`src/rtl/sequenciador_passos.sv`:
```
// Step sequencer: on Start walks Passo from 0 to ULTIMO, one step per clock, then holds Pronto until Ack.
// Optional feature: define SEQUENCIADOR_ABORT_EN to add the Abort input that cancels a running sequence.
module sequenciador_passos #(
    parameter int unsigned ULTIMO = 7
) (
    input  logic       Clk,
    input  logic       Reset,
    input  logic       Start,
    input  logic       Ack,
`ifdef SEQUENCIADOR_ABORT_EN
    input  logic       Abort,
`endif
    output logic [2:0] Passo,
    output logic       Ativo,
    output logic       Ultimo,
    output logic       Pronto,
    output logic       Ocupado,
    output logic [1:0] Estado
);

    // Handshake: Start is a level request taken only in OCIOSO; Pronto stays high in FIM
    // until Ack is seen there. A request or Ack arriving in any other state is dropped, not queued.
    typedef enum logic [1:0] {
        OCIOSO   = 2'b00,
        CONTANDO = 2'b01,
        FIM      = 2'b10,
        INVALIDO = 2'b11
    } estado_t;

    localparam logic [2:0] ULTIMO_P = 3'(ULTIMO);

    estado_t    estado_q, estado_d;
    logic [2:0] passo_q, passo_d;
    logic       limpa, habilita;
    logic       cancela;

`ifdef SEQUENCIADOR_ABORT_EN
    assign cancela = Abort;
`else
    assign cancela = 1'b0;
`endif

    always_ff @(posedge Clk or posedge Reset) begin
        if (Reset) begin
            estado_q <= OCIOSO;
        end else begin
            estado_q <= estado_d;
        end
    end

    always_comb begin
        estado_d = estado_q;
        limpa    = 1'b0;
        habilita = 1'b0;
        case (estado_q)
            OCIOSO: begin
                limpa = 1'b1;
                if (Start) begin
                    estado_d = CONTANDO;
                end
            end
            CONTANDO: begin
                if (cancela) begin
                    estado_d = OCIOSO;
                    limpa    = 1'b1;
                end else if (passo_q == ULTIMO_P) begin
                    estado_d = FIM;
                end else begin
                    habilita = 1'b1;
                end
            end
            FIM: begin
                if (cancela || Ack) begin
                    estado_d = OCIOSO;
                    limpa    = 1'b1;
                end
            end
            default: begin
                estado_d = OCIOSO;
                limpa    = 1'b1;
            end
        endcase
    end

    // Step counter: clear dominates enable; it never wraps because the FSM stops at ULTIMO.
    always_comb begin
        passo_d = passo_q;
        if (limpa) begin
            passo_d = 3'd0;
        end else if (habilita) begin
            passo_d = passo_q + 3'd1;
        end
    end

    always_ff @(posedge Clk or posedge Reset) begin
        if (Reset) begin
            passo_q <= 3'd0;
        end else begin
            passo_q <= passo_d;
        end
    end

    always_comb begin
        Passo   = passo_q;
        Ativo   = (estado_q == CONTANDO);
        Ultimo  = (estado_q == CONTANDO) && (passo_q == ULTIMO_P);
        Pronto  = (estado_q == FIM);
        Ocupado = (estado_q != OCIOSO);
        Estado  = estado_q;
    end

endmodule

```
`config.mk`:
```
export PLATFORM = ihp-sg13g2
export DESIGN_NAME = sequenciador_passos
export DESIGN_NICKNAME = d
export VERILOG_FILES = /design/src/rtl/sequenciador_passos.sv
export SDC_FILE = /design/constraint.sdc
export NUM_CORES = 1
export LEC_CHECK = 0
export BUFFER_PORTS_ARGS = -buffer_cell sg13g2_buf_2
export CAP_MARGIN = 10
export CELL_PAD_IN_SITES_DETAIL_PLACEMENT = 1
export CELL_PAD_IN_SITES_GLOBAL_PLACEMENT = 1
export CORE_AREA = 25 25 88 91
export DETAILED_ROUTE_END_ITERATION = 6
export DIE_AREA = 0 0 113 116
export GPL_TIMING_DRIVEN = 0
export PLACE_DENSITY = 0.36
export SLEW_MARGIN = 20
export SYNTH_ARGS = -nofsm -noshare
export SYNTH_HDL_FRONTEND = slang
export SYNTH_SLANG_ARGS = --single-unit
```
`constraint.sdc`:
```
create_clock -name Clk -period 1.98 [get_ports Clk]
set_input_delay 0.099 -clock Clk [delete_from_list [all_inputs] [get_ports Clk]]
set_output_delay 0.099 -clock Clk [all_outputs]
set_load 0.05 [all_outputs]
```
`ihp-sg13g2_excerpts/config.mk`:
```
# Excerpt of ihp-sg13g2/config.mk
# The design's config.mk overrides what is set with ?=.
export DONT_USE_CELLS += \
sg13g2_lgcp_1 \
sg13g2_sighold \
sg13g2_slgcp_1 \
sg13g2_dfrbp_2
export CORE_MARGIN ?= 17.5
export PLACE_DENSITY ?= 0.65
export MIN_ROUTING_LAYER    ?= Metal2
export MAX_ROUTING_LAYER    ?= Metal5
```
`ihp-sg13g2_excerpts/tech.lef`:
```
# Excerpt of ihp-sg13g2/lef/sg13g2_tech.lef
LAYER Metal2
  TYPE ROUTING ;
  DIRECTION VERTICAL ;
  PITCH 0.48 ;
  WIDTH 0.20 ;
END Metal2
LAYER Metal3
  TYPE ROUTING ;
  DIRECTION HORIZONTAL ;
  PITCH 0.42 ;
  WIDTH 0.20 ;
END Metal3
LAYER Metal4
  TYPE ROUTING ;
  DIRECTION VERTICAL ;
  PITCH 0.48 ;
  WIDTH 0.20 ;
END Metal4
LAYER Metal5
  TYPE ROUTING ;
  DIRECTION HORIZONTAL ;
  PITCH 0.42 ;
  WIDTH 0.20 ;
END Metal5
# Excerpt of ihp-sg13g2/lef/sg13g2_stdcell.lef
SITE CoreSite
  CLASS CORE ;
  SIZE 0.48 BY 3.78 ;
END CoreSite
```
`ihp-sg13g2_excerpts/setRC.tcl`:
```
# Excerpt of ihp-sg13g2/setRC.tcl
# Resistance in kohm and capacitance in pF, per um of wire. Final timing uses extracted values instead.
set_layer_rc -layer Metal2 -resistance 2.53519E-03 -capacitance 1.69121E-04
set_layer_rc -layer Metal3 -resistance 1.54329E-03 -capacitance 1.82832E-04
set_layer_rc -layer Metal4 -resistance 6.31424E-04 -capacitance 1.66454E-04
set_layer_rc -layer Metal5 -resistance 6.84051E-04 -capacitance 8.57431E-05
set_wire_rc -signal -resistance 2.07259E-03 -capacitance 1.73072E-04
set_wire_rc -clock -resistance 2.48603E-03 -capacitance 1.44812E-04
```
`ihp-sg13g2_excerpts/cells.lib`:
```
/* An excerpt, not the whole library; the values are those that the flow read. It holds, for a
   selection of cell families, the type with the most instances after synthesis of run 1. Some cells
   of the worst setup path after synthesis of run 1 are included. Some of that path's arcs have
   their delay table, with only the index points near the path's slews and loads. Where several
   tables fit an arc's edges, the slowest sets its delay; tables that set no delay on this path are
   left out. Other cells, attributes and tables are omitted. */
/* ihp-sg13g2/lib/sg13g2_stdcell_typ_1p20V_25C.lib */
library (sg13g2_stdcell_typ_1p20V_25C) {
  delay_model : table_lookup;
  capacitive_load_unit (1,pf);
  leakage_power_unit : "1pW";
  time_unit : "1ns";
  voltage_unit : "1V";
  nom_temperature : 25;
  nom_voltage : 1.2;
  operating_conditions (sg13g2_stdcell_typ_1p20V_25C) {
    process : 1;
    temperature : 25;
    voltage : 1.2;
  }
  lu_table_template (TIMING_DELAY_7x7ds1) {
    variable_1 : input_net_transition;
    variable_2 : total_output_net_capacitance;
  }
  cell (sg13g2_a21o_1) {
    area : 12.7008;
    pin (X) {
      direction : "output";
      function : "((A1*A2)+B1)";
      timing () {
        related_pin : "B1";
        timing_sense : positive_unate;
        timing_type : combinational;
        when : "(A1 * !A2)";
        cell_rise (TIMING_DELAY_7x7ds1) {
          index_1 ("0.174, 0.3294");
          index_2 ("0.001, 0.0234");
          values ( \
            "0.1082, 0.178382", \
            "0.137853, 0.21279" \
          );
        }
      }
    }
    pin (A1) {
      direction : "input";
      capacitance : 0.00271758;
    }
    pin (A2) {
      direction : "input";
      capacitance : 0.00280734;
    }
    pin (B1) {
      direction : "input";
      capacitance : 0.00263163;
    }
  }
  cell (sg13g2_and2_1) {
    area : 9.072;
    cell_leakage_power : 137.61;
    pin (X) {
      direction : "output";
      function : "(A*B)";
    }
    pin (A) {
      direction : "input";
      capacitance : 0.00254256;
    }
    pin (B) {
      direction : "input";
      capacitance : 0.00253612;
    }
  }
  cell (sg13g2_and3_1) {
    area : 12.7008;
    pin (X) {
      direction : "output";
      function : "(A*B*C)";
      timing () {
        related_pin : "B";
        timing_sense : positive_unate;
        timing_type : combinational;
        cell_rise (TIMING_DELAY_7x7ds1) {
          index_1 ("0.174, 0.3294, 0.6408");
          index_2 ("0.0234, 0.039, 0.0648, 0.108");
          values ( \
            "0.230409, 0.27465, 0.346648, 0.466386", \
            "0.267492, 0.311633, 0.383739, 0.503387", \
            "0.322889, 0.367178, 0.438386, 0.558913" \
          );
        }
      }
    }
    pin (A) {
      direction : "input";
      capacitance : 0.00253572;
    }
    pin (B) {
      direction : "input";
      capacitance : 0.00251441;
    }
    pin (C) {
      direction : "input";
      capacitance : 0.00252248;
    }
  }
  cell (sg13g2_dfrbpq_1) {
    area : 48.9888;
    cell_leakage_power : 510.516;
    pin (Q) {
      direction : "output";
      function : "IQ";
      timing () {
        related_pin : "CLK";
        timing_sense : non_unate;
        timing_type : rising_edge;
        cell_rise (TIMING_DELAY_7x7ds1) {
          index_1 ("0.0186, 0.0966, 0.174");
          index_2 ("0.039, 0.0648, 0.108, 0.18");
          values ( \
            "0.264872, 0.336742, 0.456284, 0.655461", \
            "0.303134, 0.374646, 0.494267, 0.693571", \
            "0.328671, 0.400172, 0.519756, 0.718981" \
          );
        }
      }
    }
    pin (CLK) {
      direction : "input";
      capacitance : 0.00276968;
    }
    pin (D) {
      direction : "input";
      capacitance : 0.00141962;
    }
    pin (RESET_B) {
      direction : "input";
      capacitance : 0.00508666;
    }
    ff (IQ,IQN) {
      clear : "RESET_B'";
      clocked_on : "CLK";
      next_state : "D";
    }
  }
  cell (sg13g2_nor2b_2) {
    area : 12.7008;
    pin (Y) {
      direction : "output";
      function : "!(A+!B_N)";
      timing () {
        related_pin : "B_N";
        timing_sense : positive_unate;
        timing_type : combinational;
        cell_rise (TIMING_DELAY_7x7ds1) {
          index_1 ("0.174, 0.3294");
          index_2 ("0.0468, 0.078");
          values ( \
            "0.278166, 0.368214", \
            "0.316831, 0.406917" \
          );
        }
      }
    }
    pin (A) {
      direction : "input";
      capacitance : 0.00567165;
    }
    pin (B_N) {
      direction : "input";
      capacitance : 0.00268047;
    }
  }
  cell (sg13g2_o21ai_1) {
    area : 9.072;
    cell_leakage_power : 126.64;
    pin (Y) {
      direction : "output";
      function : "!((A1+A2)*B1)";
    }
    pin (A1) {
      direction : "input";
      capacitance : 0.00337155;
    }
    pin (A2) {
      direction : "input";
      capacitance : 0.0033406;
    }
    pin (B1) {
      direction : "input";
      capacitance : 0.00320963;
    }
  }
}
```
# The excerpt's cells in the synthesized netlist of run 1
# synth_cells_by_type
lib_cell	n	area_um2
o21ai_1	7	63.5
dfrbpq_1	5	244.9
and2_1	3	27.2
a21o_1	1	12.7
and3_1	1	12.7
nor2b_2	1	12.7
other types (7)	10	78.0
total	28	451.8

# Cell delays on the worst setup path before layout of run 1
# OpenSTA, ideal clock, no wires.
# synth_launch
path_kind	register -> register
launch_clock_arrival_ns	0.0000
# synth_path_arcs
lib_cell	pins	edges	input_slew_ns	fanout	load_cap_pF	arc_delay_ns	t_out_ns
dfrbpq_1	CLK->Q	rise->rise	0.0000	7	0.0677	0.3356	0.3356
nor2b_2	B_N->Y	rise->rise	0.2806	5	0.0625	0.3499	0.6855
and3_1	B->X	rise->rise	0.2889	2	0.0527	0.3402	1.0258
a21o_1	B1->X	rise->rise	0.2264	1	0.0014	0.1195	1.1453
# synth_path_end
arrival_time_ns	1.1453
required_ns	1.8609
path_slack_ns	0.7156

==> results of run 1 <==
stage by stage:
step                      setup WS [ps]  hold WS (ps)  instance area, um^2  power (W)
after floorplan                     716           231                  452   0.000408
after global placement             1110           314                  561   0.000493
after detailed placement           1130           330                  561   0.000489
after CTS                           976           183                  593   0.000543
after global routing                898           194                  593   0.000572
final                              1000           172                  593   0.000533
synth_stat cells:
master	instances	share of area [%]
o21ai_1	7	14
dfrbpq_1	5	54
and2_1	3	6.0
inv_1	3	3.6
nor2_1	2	3.2
a21o_1	1	2.8
and3_1	1	2.8
nand2_1	1	1.6
nand3_1	1	2.0
nand4_1	1	2.4
nor2b_1	1	2.0
nor2b_2	1	2.8
or2_2	1	2.4
layout make-up:
cell class / instances / area (um^2)
clock inverter: 1 / 5.44
timing repair buffer: 12 / 109
clock buffer: 3 / 27.2
sequential: 5 / 245
multi-input combinational: 20 / 191
inverter: 3 / 16.3
fill: 321 / 3420
sequential cells by signal, indices dropped and copies added (netlist names):
name	cells
Estado	2
Passo	3
power by group:
part / switching [W] / internal [W] / total, W
clock: 0.0000230 / 0.0000311 / 0.0000544
sequential: 0.0000395 / 0.000198 / 0.000237
combinational: 0.000166 / 0.0000757 / 0.000241
total: 0.000228 / 0.000305 / 0.000533
kinds of logic after synthesis:
kind of cell	count (synthesis)
and+or+nand+nor	12
AOI/OAI and AO/OA	8
DFF	5
buffers and inverters	3
worst min-delay path: cells and delay by family:
kind                   cells  cell delay [ps]
AO/OA/AOI/OAI              1               90
AND/OR/NAND/NOR            1               30
buffers and inverters      1               60
per-layer routing:
| metal | wire, um | up-vias | track usage (%) |
|---|---|---|---|
| Metal5 | 0 | - | 0 |
| Metal4 | 0 | 0 | 0 |
| Metal3 | 380 | 0 | 1.51 |
| Metal2 | 739 | 79 | 4.18 |
| Metal1 | - | 130 | - |
how the worst max path moves through the flow:
stage          slack [ps]       from  cells after the start         to
2_1_floorplan         720  Estado[0]                      3  Estado[1]
6_report             1000  Estado[0]                      3     Ultimo
5_1_grt               900  Estado[0]                      3     Ultimo
4_1_cts               980  Estado[0]                      3     Ultimo
3_3_place_gp         1110  Estado[0]                      3     Ultimo
3_5_place_dp         1130  Estado[0]                      3     Ultimo
==> load_flow_metrics.sql, run 1 <==
INSERT INTO impl_metrics (metric_group, metric, value, unit) VALUES
('outcome', 'outcome', 'finished, final reports clean', ''),
('worst_setup_path', 'cp_top_family', 'simple AND/OR/NAND/NOR gates', ''),
('floorplanning', 'count_of_inserted_tapcells', '0', ''),
('place', 'dp.cells', '40', ''),
('cells_and_area', 'drive_above_1_share', '38.6', '%'),
('floorplanning', 'initial_core_utilization', '11.3', '%'),
('clock_tree', 'cts_resized', '0', ''),
('cells_and_area', 'finish.cell_count_without_fillers', '44', ''),
('worst_setup_path', 'timing.critical_path.from_type', 'flip-flop', ''),
('synthesis', 'synth-seq-cells', '5', ''),
('synthesis', 'post_synth_inst_count', '28', ''),
('timing', 'hold_viol', '0', ''),
('flow_run', 'timing.max_cap.violations', '0', ''),
('worst_setup_path', 'reg2regPathDepth', '3', ''),
('clock_tree', 'postCtsSetupBuffers', '0', ''),
('clock_tree', 'cts_tree', 'done', ''),
('synthesis', 'register_area_share_after_synthesis', '54.2', '%'),
('drt', 'detail_route.iter0.violations', '13', ''),
('clock_tree', 'clockBufferDepth', '2', ''),
('cells_and_area', 'finalNetCount', '49', ''),
('synthesis', 'synth_compound_area_share', '16.9', '%'),
('timing', 'tightest_slew', '143', 'ps'),
('place', 'hpwl', '969', 'um'),
('worst_setup_path', 'critical_path.max_fanout', '7', ''),
('floorplanning', 'die_y', '116', 'um'),
('global_route', 'grtUsageTotal', '1.35', '%'),
('timing', 'maxClockFrequency', '1.03', 'GHz'),
('global_route', 'globalRoute.totalOverflow', '0', ''),
('power_and_ir_drop', 'power.static_leakage', '209', 'nW'),
('drt', 'antenna_violating_nets_post_route', '0', ''),
('power_and_ir_drop', 'power_density', '898', 'nW/um^2'),
('min_path', 'timing.hold.worst.start', 'Start', ''),
('cells_and_area', 'mostFrequentLayoutCell', 'buf_2', ''),
('cells_and_area', 'diodes', '0', ''),
('synthesis', 'syn_area', '452', 'um^2'),
('global_route', 'antenna_found_initial', '0', ''),
('drt', 'drt_drc_violations_left', '0', ''),
('timing', 'fin_clk_skew', '0.283', 'ps'),
('clock_tree', 'hold_buffer_count_at_cts', '0', ''),
('timing', 'layout_min_cycle_time', '975', 'ps'),
('synthesis', 'yosys.area_share.xor_xnor', '0', '%'),
('floorplanning', 'ioPinCount', '13', ''),
('timing', 'rsz0062_at_grt', 'false', ''),
('worst_setup_path', 'timing_worst_setup_path_type', 'flip-flop to output port', ''),
('worst_setup_path', 'crit_required', '1880', 'ps'),
('timing', 'max_fanout_violation_count', '0', ''),
('worst_setup_path', 'timing.rr.start', 'Estado[0]', ''),
('synthesis', 'synthesis.area_per_instance', '16.1', 'um^2'),
('synthesis', 'syn_nets', '32', ''),
('timing', 'period_share', '49.2', '%'),
('global_route', 'maximum_number_of_pins_on_one_net_before_global_route_repair', '9', ''),
('clock_tree', 'root_buffer', 'buf_2', ''),
('cells_and_area', 'area_growth_syn_to_layout', '31.3', '%'),
('timing', 'tns', '0', 'ps'),
('drt', 'avgRoutedWirePerCell', '25.4', 'um'),
('timing', 'slew-limit-headroom', '94.3', '%'),
('floorplanning', 'die_area', '13100', 'um^2'),
('place', 'place_congestion', '0.478', ''),
('synthesis', 'ys.warnings.count', '1', ''),
('clock_tree', 'path_clk_slew', '30', 'ps'),
('synthesis', 'netlist-cell-type-count', '13', ''),
('synthesis', 'post_synth_mux_area_share', '0', '%'),
('drt', 'route.detailed.vias_per_inst', '4.75', ''),
('cells_and_area', 'most-common-layout-cells', 'buf_2, o21ai_1, dfrbpq_1', ''),
('drt', 'routed_wire_length', '1.12', 'mm'),
('worst_setup_path', 'max_stage_delay', '240', 'ps'),
('place', 'io_buffer_count', '12', ''),
('clock_tree', 'worst_skew_pair.late_latency', '140', 'ps'),
('floorplanning', 'core.rowCount', '17', ''),
('clock_tree', 'tritoncts_num_sinks', '5', ''),
('clock_tree', 'cts_inserted_buffers', '3', '');
Note: power is estimated with default switching activity, not from simulation.
==> run 2: changes to the inputs <==
Clock period 1.98 ns to 1 ns, I/O delays scaled along.
==> run 2 against run 1 <==
Compared with the run above: sequential power increased by 100%; core utilization grew 0.63 points; register-to-register slack lost 920 ps; die area did not move; via count grew 16%; count of clock-buffer cells in the layout stayed put; worst setup slack worse by 890 ps; clock skew increased by 6.9 ps; total power increased by 110%; final cell count grew 6.8%; final area grew 4.3%; critical path depth unchanged.
==> load_flow_metrics.sql, run 2 (synthesis gave the netlist of run 1 again) <==
INSERT INTO impl_metrics (metric_group, metric, value, unit) VALUES
('worst_setup_path', 'timing_worst_setup_path_type', 'flip-flop to output port', ''),
('clock_tree', 'clockBufferDepth', '2', ''),
('floorplanning', 'count_of_inserted_tapcells', '0', ''),
('worst_setup_path', 'reg2reg_setup_slack', '290', 'ps'),
('clock_tree', 'tritoncts_num_sinks', '5', ''),
('cells_and_area', 'mostFrequentLayoutCell', 'buf_2', ''),
('clock_tree', 'clock_tree.htree_level_count', '1', ''),
('timing', 'tns', '0', 'ps'),
('timing', 'period_share', '88.2', '%'),
('clock_tree', 'worst_skew_pair.late_latency', '150', 'ps'),
('place', 'place_congestion', '0.486', ''),
('floorplanning', 'core.rowCount', '17', ''),
('power_and_ir_drop', 'worst_ir_drop_vdd', '0.00426', 'V'),
('clock_tree', 'path_clk_slew', '40', 'ps'),
('worst_setup_path', 'timing.critical_path.from_type', 'flip-flop', ''),
('cells_and_area', 'most-common-layout-cells', 'buf_2, o21ai_1, inv_1', ''),
('drt', 'number_of_iterations_in_the_first_detailed_routing_pass', '2', ''),
('power_and_ir_drop', 'power_density', '1770', 'nW/um^2'),
('global_route', 'grt_first_pass_wirelength', '1.86', 'mm'),
('floorplanning', 'die_area', '13100', 'um^2'),
('global_route', 'grt_pass1_vias', '245', ''),
('timing', 'fin_clk_skew', '7.17', 'ps'),
('drt', 'num_vias', '242', ''),
('worst_setup_path', 'crit_required', '950', 'ps'),
('cells_and_area', 'area_growth_syn_to_layout', '36.9', '%'),
('floorplanning', 'core-area', '4010', 'um^2'),
('global_route', 'globalRoute.totalOverflow', '0', ''),
('global_route', 'grtUsageTotal', '1.52', '%'),
('timing', 'layout_min_cycle_time', '882', 'ps'),
('clock_tree', 'cts_tree', 'done', ''),
('floorplanning', 'ioPinCount', '13', ''),
('cells_and_area', 'largest_reg_flops', '3', ''),
('outcome', 'outcome', 'finished, final reports clean', ''),
('drt', 'avgRoutedWirePerCell', '26.5', 'um'),
('timing', 'timing_max_transition_violations_final', '0', ''),
('timing', 'final.setup.worst_slack', '118', 'ps'),
('cells_and_area', 'final_core_utilization', '15.4', '%'),
('timing', 'max_fanout_violation_count', '0', ''),
('timing', 'hold_viol', '0', ''),
('drt', 'drt_drc_violations_left', '0', ''),
('timing', 'maxClockFrequency', '1.13', 'GHz'),
('floorplanning', 'fp.dieW', '113', 'um'),
('worst_setup_path', 'crit_path_cell_trace', 'and2_1, and3_2, buf_2', ''),
('global_route', 'maximum_number_of_pins_on_one_net_before_global_route_repair', '9', ''),
('worst_setup_path', 'critical_path.max_fanout', '6', ''),
('power_and_ir_drop', 'design_power_total', '0.00110', 'W'),
('drt', 'antenna_violating_nets_post_route', '0', ''),
('min_path', 'hold_path_class', 'input pin to flip-flop', ''),
('drt', 'detail_route.iter0.violations', '21', ''),
('timing', 'final-setup-viol-count', '0', ''),
('drt', 'routed_wire_length', '1.25', 'mm'),
('clock_tree', 'root_buffer', 'buf_2', ''),
('timing', 'tightest_slew', '151', 'ps'),
('cells_and_area', 'finalNetCount', '52', ''),
('timing', 'slew-limit-headroom', '94.0', '%'),
('floorplanning', 'die_y', '116', 'um'),
('worst_setup_path', 'crit_path_top_delay_cell', 'dfrbpq_1', ''),
('cells_and_area', 'drive_above_1_share', '42.6', '%'),
('worst_setup_path', 'cp_data_arrival_time', '830', 'ps'),
('place', 'placement.setup.worst_slack', '231', 'ps'),
('clock_tree', 'cts_inserted_buffers', '3', ''),
('drt', 'route.detailed.vias_per_inst', '5.15', ''),
('place', 'hpwl', '1.01', 'mm'),
('floorplanning', 'initial_core_utilization', '11.3', '%'),
('place', 'io_buffer_count', '12', ''),
('global_route', 'antenna_found_initial', '0', ''),
('clock_tree', 'hold_buffer_count_at_cts', '0', ''),
('worst_setup_path', 'max_stage_delay', '240', 'ps'),
('flow_run', 'timing.max_cap.violations', '0', ''),
('timing', 'rsz0062_at_grt', 'false', ''),
('power_and_ir_drop', 'power.static_leakage', '208', 'nW'),
('cells_and_area', 'diodes', '0', ''),
('worst_setup_path', 'worstSetupEndpointType', 'output port', '');
==> run 2: cell types whose count changed in the layout (fill, tap and decap cells not counted), sizes merged <==
cell / delta
buf: +3
==> run 2: metal layers <==
metal,wire [um],vias to the layer above,global-route usage (%)
Metal4,0,0,0
Metal1,-,136,-
Metal3,417,0,1.68
Metal5,0,-,0
Metal2,829,106,4.71
==> run 2: repair_timing <==
item,CTS,global route
endpoints found under the setup margin,0,1
setup buffers,0,3
gates resized for setup,0,0
==> run 2: power breakdown <==
group          total, W  internal (W)  switching, W
clock network  0.000115     0.0000618     0.0000530
logic          0.000508      0.000170      0.000338
registers      0.000475      0.000396     0.0000787
==> run 2: through the flow <==
step	cell area, um^2	hold slack (ps)	std cells
after floorplan	455	182	28
after global placement	564	265	40
after detailed placement	564	253	40
after CTS	597	93.7	44
after global routing	619	100	47
final	619	100	47
==> run 2: worst max-delay path, delay by kind of cell, from the launching register on <==
| kind | cells | cell delay, ps |
|---|---|---|
| AND/OR/NAND/NOR | 2 | 290 |
| flip-flops | 1 | 240 |
| buffers and inverters | 1 | 150 |
==> run 2: path summary, 6_finish.rpt <==
check | from | endpoint | depth (start not counted)
setup reg to reg | Passo[1] | Estado[1] | 3
hold reg to reg | Estado[1] | Estado[0] | 1
hold / removal | Start | Estado[0] | 3
max in group asynchronous | Reset | Passo[0] | 2
min in group asynchronous | Reset | Estado[1] | 2
setup / recovery | Passo[1] | Ultimo | 3
==> run 2: layout make-up <==
class,count,area (um^2)
fillers,321,3390
flip-flops and latches,5,249
multi-input cells,20,191
repair buffers,15,131
clock buffers,3,27.2
inverters,3,16.3
clock inverters,1,5.44
==> run 3: changes to the inputs <==
Clock period 1 ns to 0.95 ns, I/O delays scaled along.
==> run 3 against run 2 <==
Compared with the run above: via count unchanged; final area is 0.29% higher; sequential power grew 6.1%; critical path depth unchanged; flip-flop and latch count did not move; total power up 5.7%; clock power up 5%; clock skew about the same; worst setup slack worse by 47 ps; worst hold slack worse by 2.5 ps; combinational power is 5.3% higher; final cell count is the same.
==> load_flow_metrics.sql, run 3 (synthesis gave the netlist of run 1 again) <==
INSERT INTO impl_metrics (metric_group, metric, value, unit) VALUES
('cells_and_area', 'final_core_utilization', '15.5', '%'),
('place', 'dp.cells', '40', ''),
('worst_setup_path', 'timing.critical_path.from_type', 'flip-flop', ''),
('worst_setup_path', 'cp_data_arrival_time', '830', 'ps'),
('drt', 'metal3_length', '417', 'um'),
('cells_and_area', 'area_growth_syn_to_layout', '37.3', '%'),
('floorplanning', 'initial_core_utilization', '11.3', '%'),
('floorplanning', 'core-area', '4010', 'um^2'),
('place', 'io_buffer_count', '12', ''),
('drt', 'detail_route.iter0.violations', '21', ''),
('worst_setup_path', 'crit_required', '900', 'ps'),
('global_route', 'grt_util_metal4', '0', '%'),
('cells_and_area', 'largest_reg_flops', '3', ''),
('timing', 'timing_max_transition_violations_final', '0', ''),
('timing', 'tightest_slew', '151', 'ps'),
('global_route', 'grt.metal3_usage', '1.68', '%'),
('drt', 'avgRoutedWirePerCell', '26.5', 'um'),
('flow_run', 'timing.max_cap.violations', '0', ''),
('timing', 'fin_clk_skew', '7.18', 'ps'),
('power_and_ir_drop', 'power.static_leakage', '208', 'nW'),
('global_route', 'grt_pass1_vias', '245', ''),
('timing', 'max_fanout_violation_count', '0', ''),
('clock_tree', 'hold_buffer_count_at_cts', '0', ''),
('place', 'place_congestion', '0.486', ''),
('cells_and_area', 'finish.cell_count_without_fillers', '47', ''),
('timing', 'maxClockFrequency', '1.14', 'GHz'),
('clock_tree', 'root_buffer', 'buf_2', ''),
('timing', 'period_share', '92.6', '%'),
('timing', 'slew-limit-headroom', '94.0', '%'),
('floorplanning', 'ioPinCount', '13', ''),
('worst_setup_path', 'combined_buffer_and_inverter_count_along_the_critical_path', '1', ''),
('clock_tree', 'clock_tree.htree_level_count', '1', ''),
('drt', 'antenna_violating_nets_post_route', '0', ''),
('global_route', 'globalRoute.totalOverflow', '0', ''),
('floorplanning', 'fp.dieW', '113', 'um'),
('clock_tree', 'cts_tree', 'done', ''),
('worst_setup_path', 'crit_path_top_delay_cell', 'dfrbpq_2', ''),
('clock_tree', 'cts_inserted_buffers', '3', ''),
('cells_and_area', 'most-common-layout-cells', 'buf_2, o21ai_1, inv_1', ''),
('place', 'hpwl', '1.01', 'mm'),
('worst_setup_path', 'timing_worst_setup_path_type', 'flip-flop to output port', ''),
('drt', 'number_of_iterations_in_the_first_detailed_routing_pass', '2', ''),
('drt', 'routed_wire_length', '1.25', 'mm'),
('global_route', 'grtUsageTotal', '1.52', '%'),
('drt', 'metal4_wirelength', '0', 'um'),
('cells_and_area', 'finalNetCount', '52', ''),
('clock_tree', 'tritoncts_num_sinks', '5', ''),
('timing', 'hold_viol', '0', ''),
('floorplanning', 'die_area', '13100', 'um^2'),
('drt', 'post_route_metal2_wirelength', '829', 'um'),
('worst_setup_path', 'worstSetupEndpointType', 'output port', ''),
('cells_and_area', 'mostFrequentLayoutCell', 'buf_2', ''),
('floorplanning', 'core.rowCount', '17', ''),
('global_route', 'antenna_found_initial', '0', ''),
('worst_setup_path', 'critical_path.max_fanout', '7', ''),
('timing', 'final-setup-viol-count', '0', ''),
('worst_setup_path', 'cp_top_family', 'simple AND/OR/NAND/NOR gates', ''),
('floorplanning', 'die_y', '116', 'um'),
('clock_tree', 'path_clk_slew', '40', 'ps'),
('min_path', 'hold_path_class', 'input pin to flip-flop', ''),
('global_route', 'grtUsagemetal2', '4.71', '%'),
('power_and_ir_drop', 'power_density', '1870', 'nW/um^2'),
('worst_setup_path', 'max_stage_delay', '220', 'ps'),
('timing', 'rsz0062_at_grt', 'false', ''),
('clock_tree', 'worst_skew_pair.late_latency', '150', 'ps'),
('global_route', 'gr-max-usage-layer', 'Metal2', ''),
('clock_tree', 'clockBufferDepth', '2', ''),
('global_route', 'grt_first_pass_wirelength', '1.86', 'mm'),
('drt', 'route.detailed.vias_per_inst', '5.15', ''),
('cells_and_area', 'diodes', '0', ''),
('floorplanning', 'count_of_inserted_tapcells', '0', ''),
('worst_setup_path', 'crit_path_cell_trace', 'nor2b_2, and3_2, buf_2', ''),
('power_and_ir_drop', 'worst_ir_drop_vdd', '0.00448', 'V'),
('drt', 'drt_drc_violations_left', '0', ''),
('outcome', 'outcome', 'finished, final reports clean', ''),
('cells_and_area', 'drive_above_1_share', '44.7', '%'),
('drt', 'num_vias', '242', ''),
('global_route', 'maximum_number_of_pins_on_one_net_before_global_route_repair', '9', ''),
('timing', 'layout_min_cycle_time', '879', 'ps');
==> run 3: changes by cell type in the layout (fill, tap and decap cells not counted) <==
cell	before	now
dfrbpq_1	3	2
dfrbpq_2	2	3
==> run 3: through the flow <==
stage,setup TNS (ps),power (W),worst slack [ps],instance area [um^2],hold WS (ps)
after floorplan,-141,0.000858,-141,455,179
after global placement,0,0.00104,176,564,262
after detailed placement,0,0.00103,184,564,250
after CTS,0,0.00115,11.5,597,91.2
after global routing,0,0.00124,2.50,621,97.7
final,0,0.00116,70.7,621,97.9
==> run 3: per-layer routing <==
metal   part of all wire, %  up-vias
Metal5                    0        -
Metal1                    -      136
Metal2                   66      106
Metal4                    0        0
Metal3                   33        0
==> run 3: what timing repair did <==
action,in CTS,in global routing
resized for setup,0,1
setup endpoints to repair,0,1
endpoints found under the hold margin,0,0
setup buffers,0,3
==> run 3: worst paths after layout <==
check	startpoint	end	slack, ps	depth (start not counted)
worst min-delay path	Start	Estado[0]	100	3
worst max-delay path	Estado[0]	Ultimo	70	3
max in group asynchronous	Reset	Passo[0]	710	2
min in group asynchronous	Reset	Passo[1]	210	2
worst min register to register	Estado[1]	Estado[0]	310	1
worst max register to register	Estado[0]	Estado[1]	240	3
==> run 3: layout make-up <==
class	instances	area (um^2)
Sequential cell	5	250
Inverter	3	16.3
Timing Repair Buffer	15	131
Fill cell	320	3390
Clock buffer	3	27.2
Clock inverter	1	5.44
Multi-Input combinational cell	20	191
==> run 3: power by group <==
group,total (W),switching (W),internal (W)
combinational,0.000535,0.000356,0.000180
clock,0.000121,0.0000558,0.0000651
sequential,0.000504,0.0000829,0.000421
==> run 3: worst min-delay path: cells and delay by family <==
| family | cells | cell delay (ps) |
|---|---|---|
| AO/OA/AOI/OAI | 1 | 80 |
| buffers and inverters | 1 | 60 |
| AND/OR/NAND/NOR | 1 | 30 |
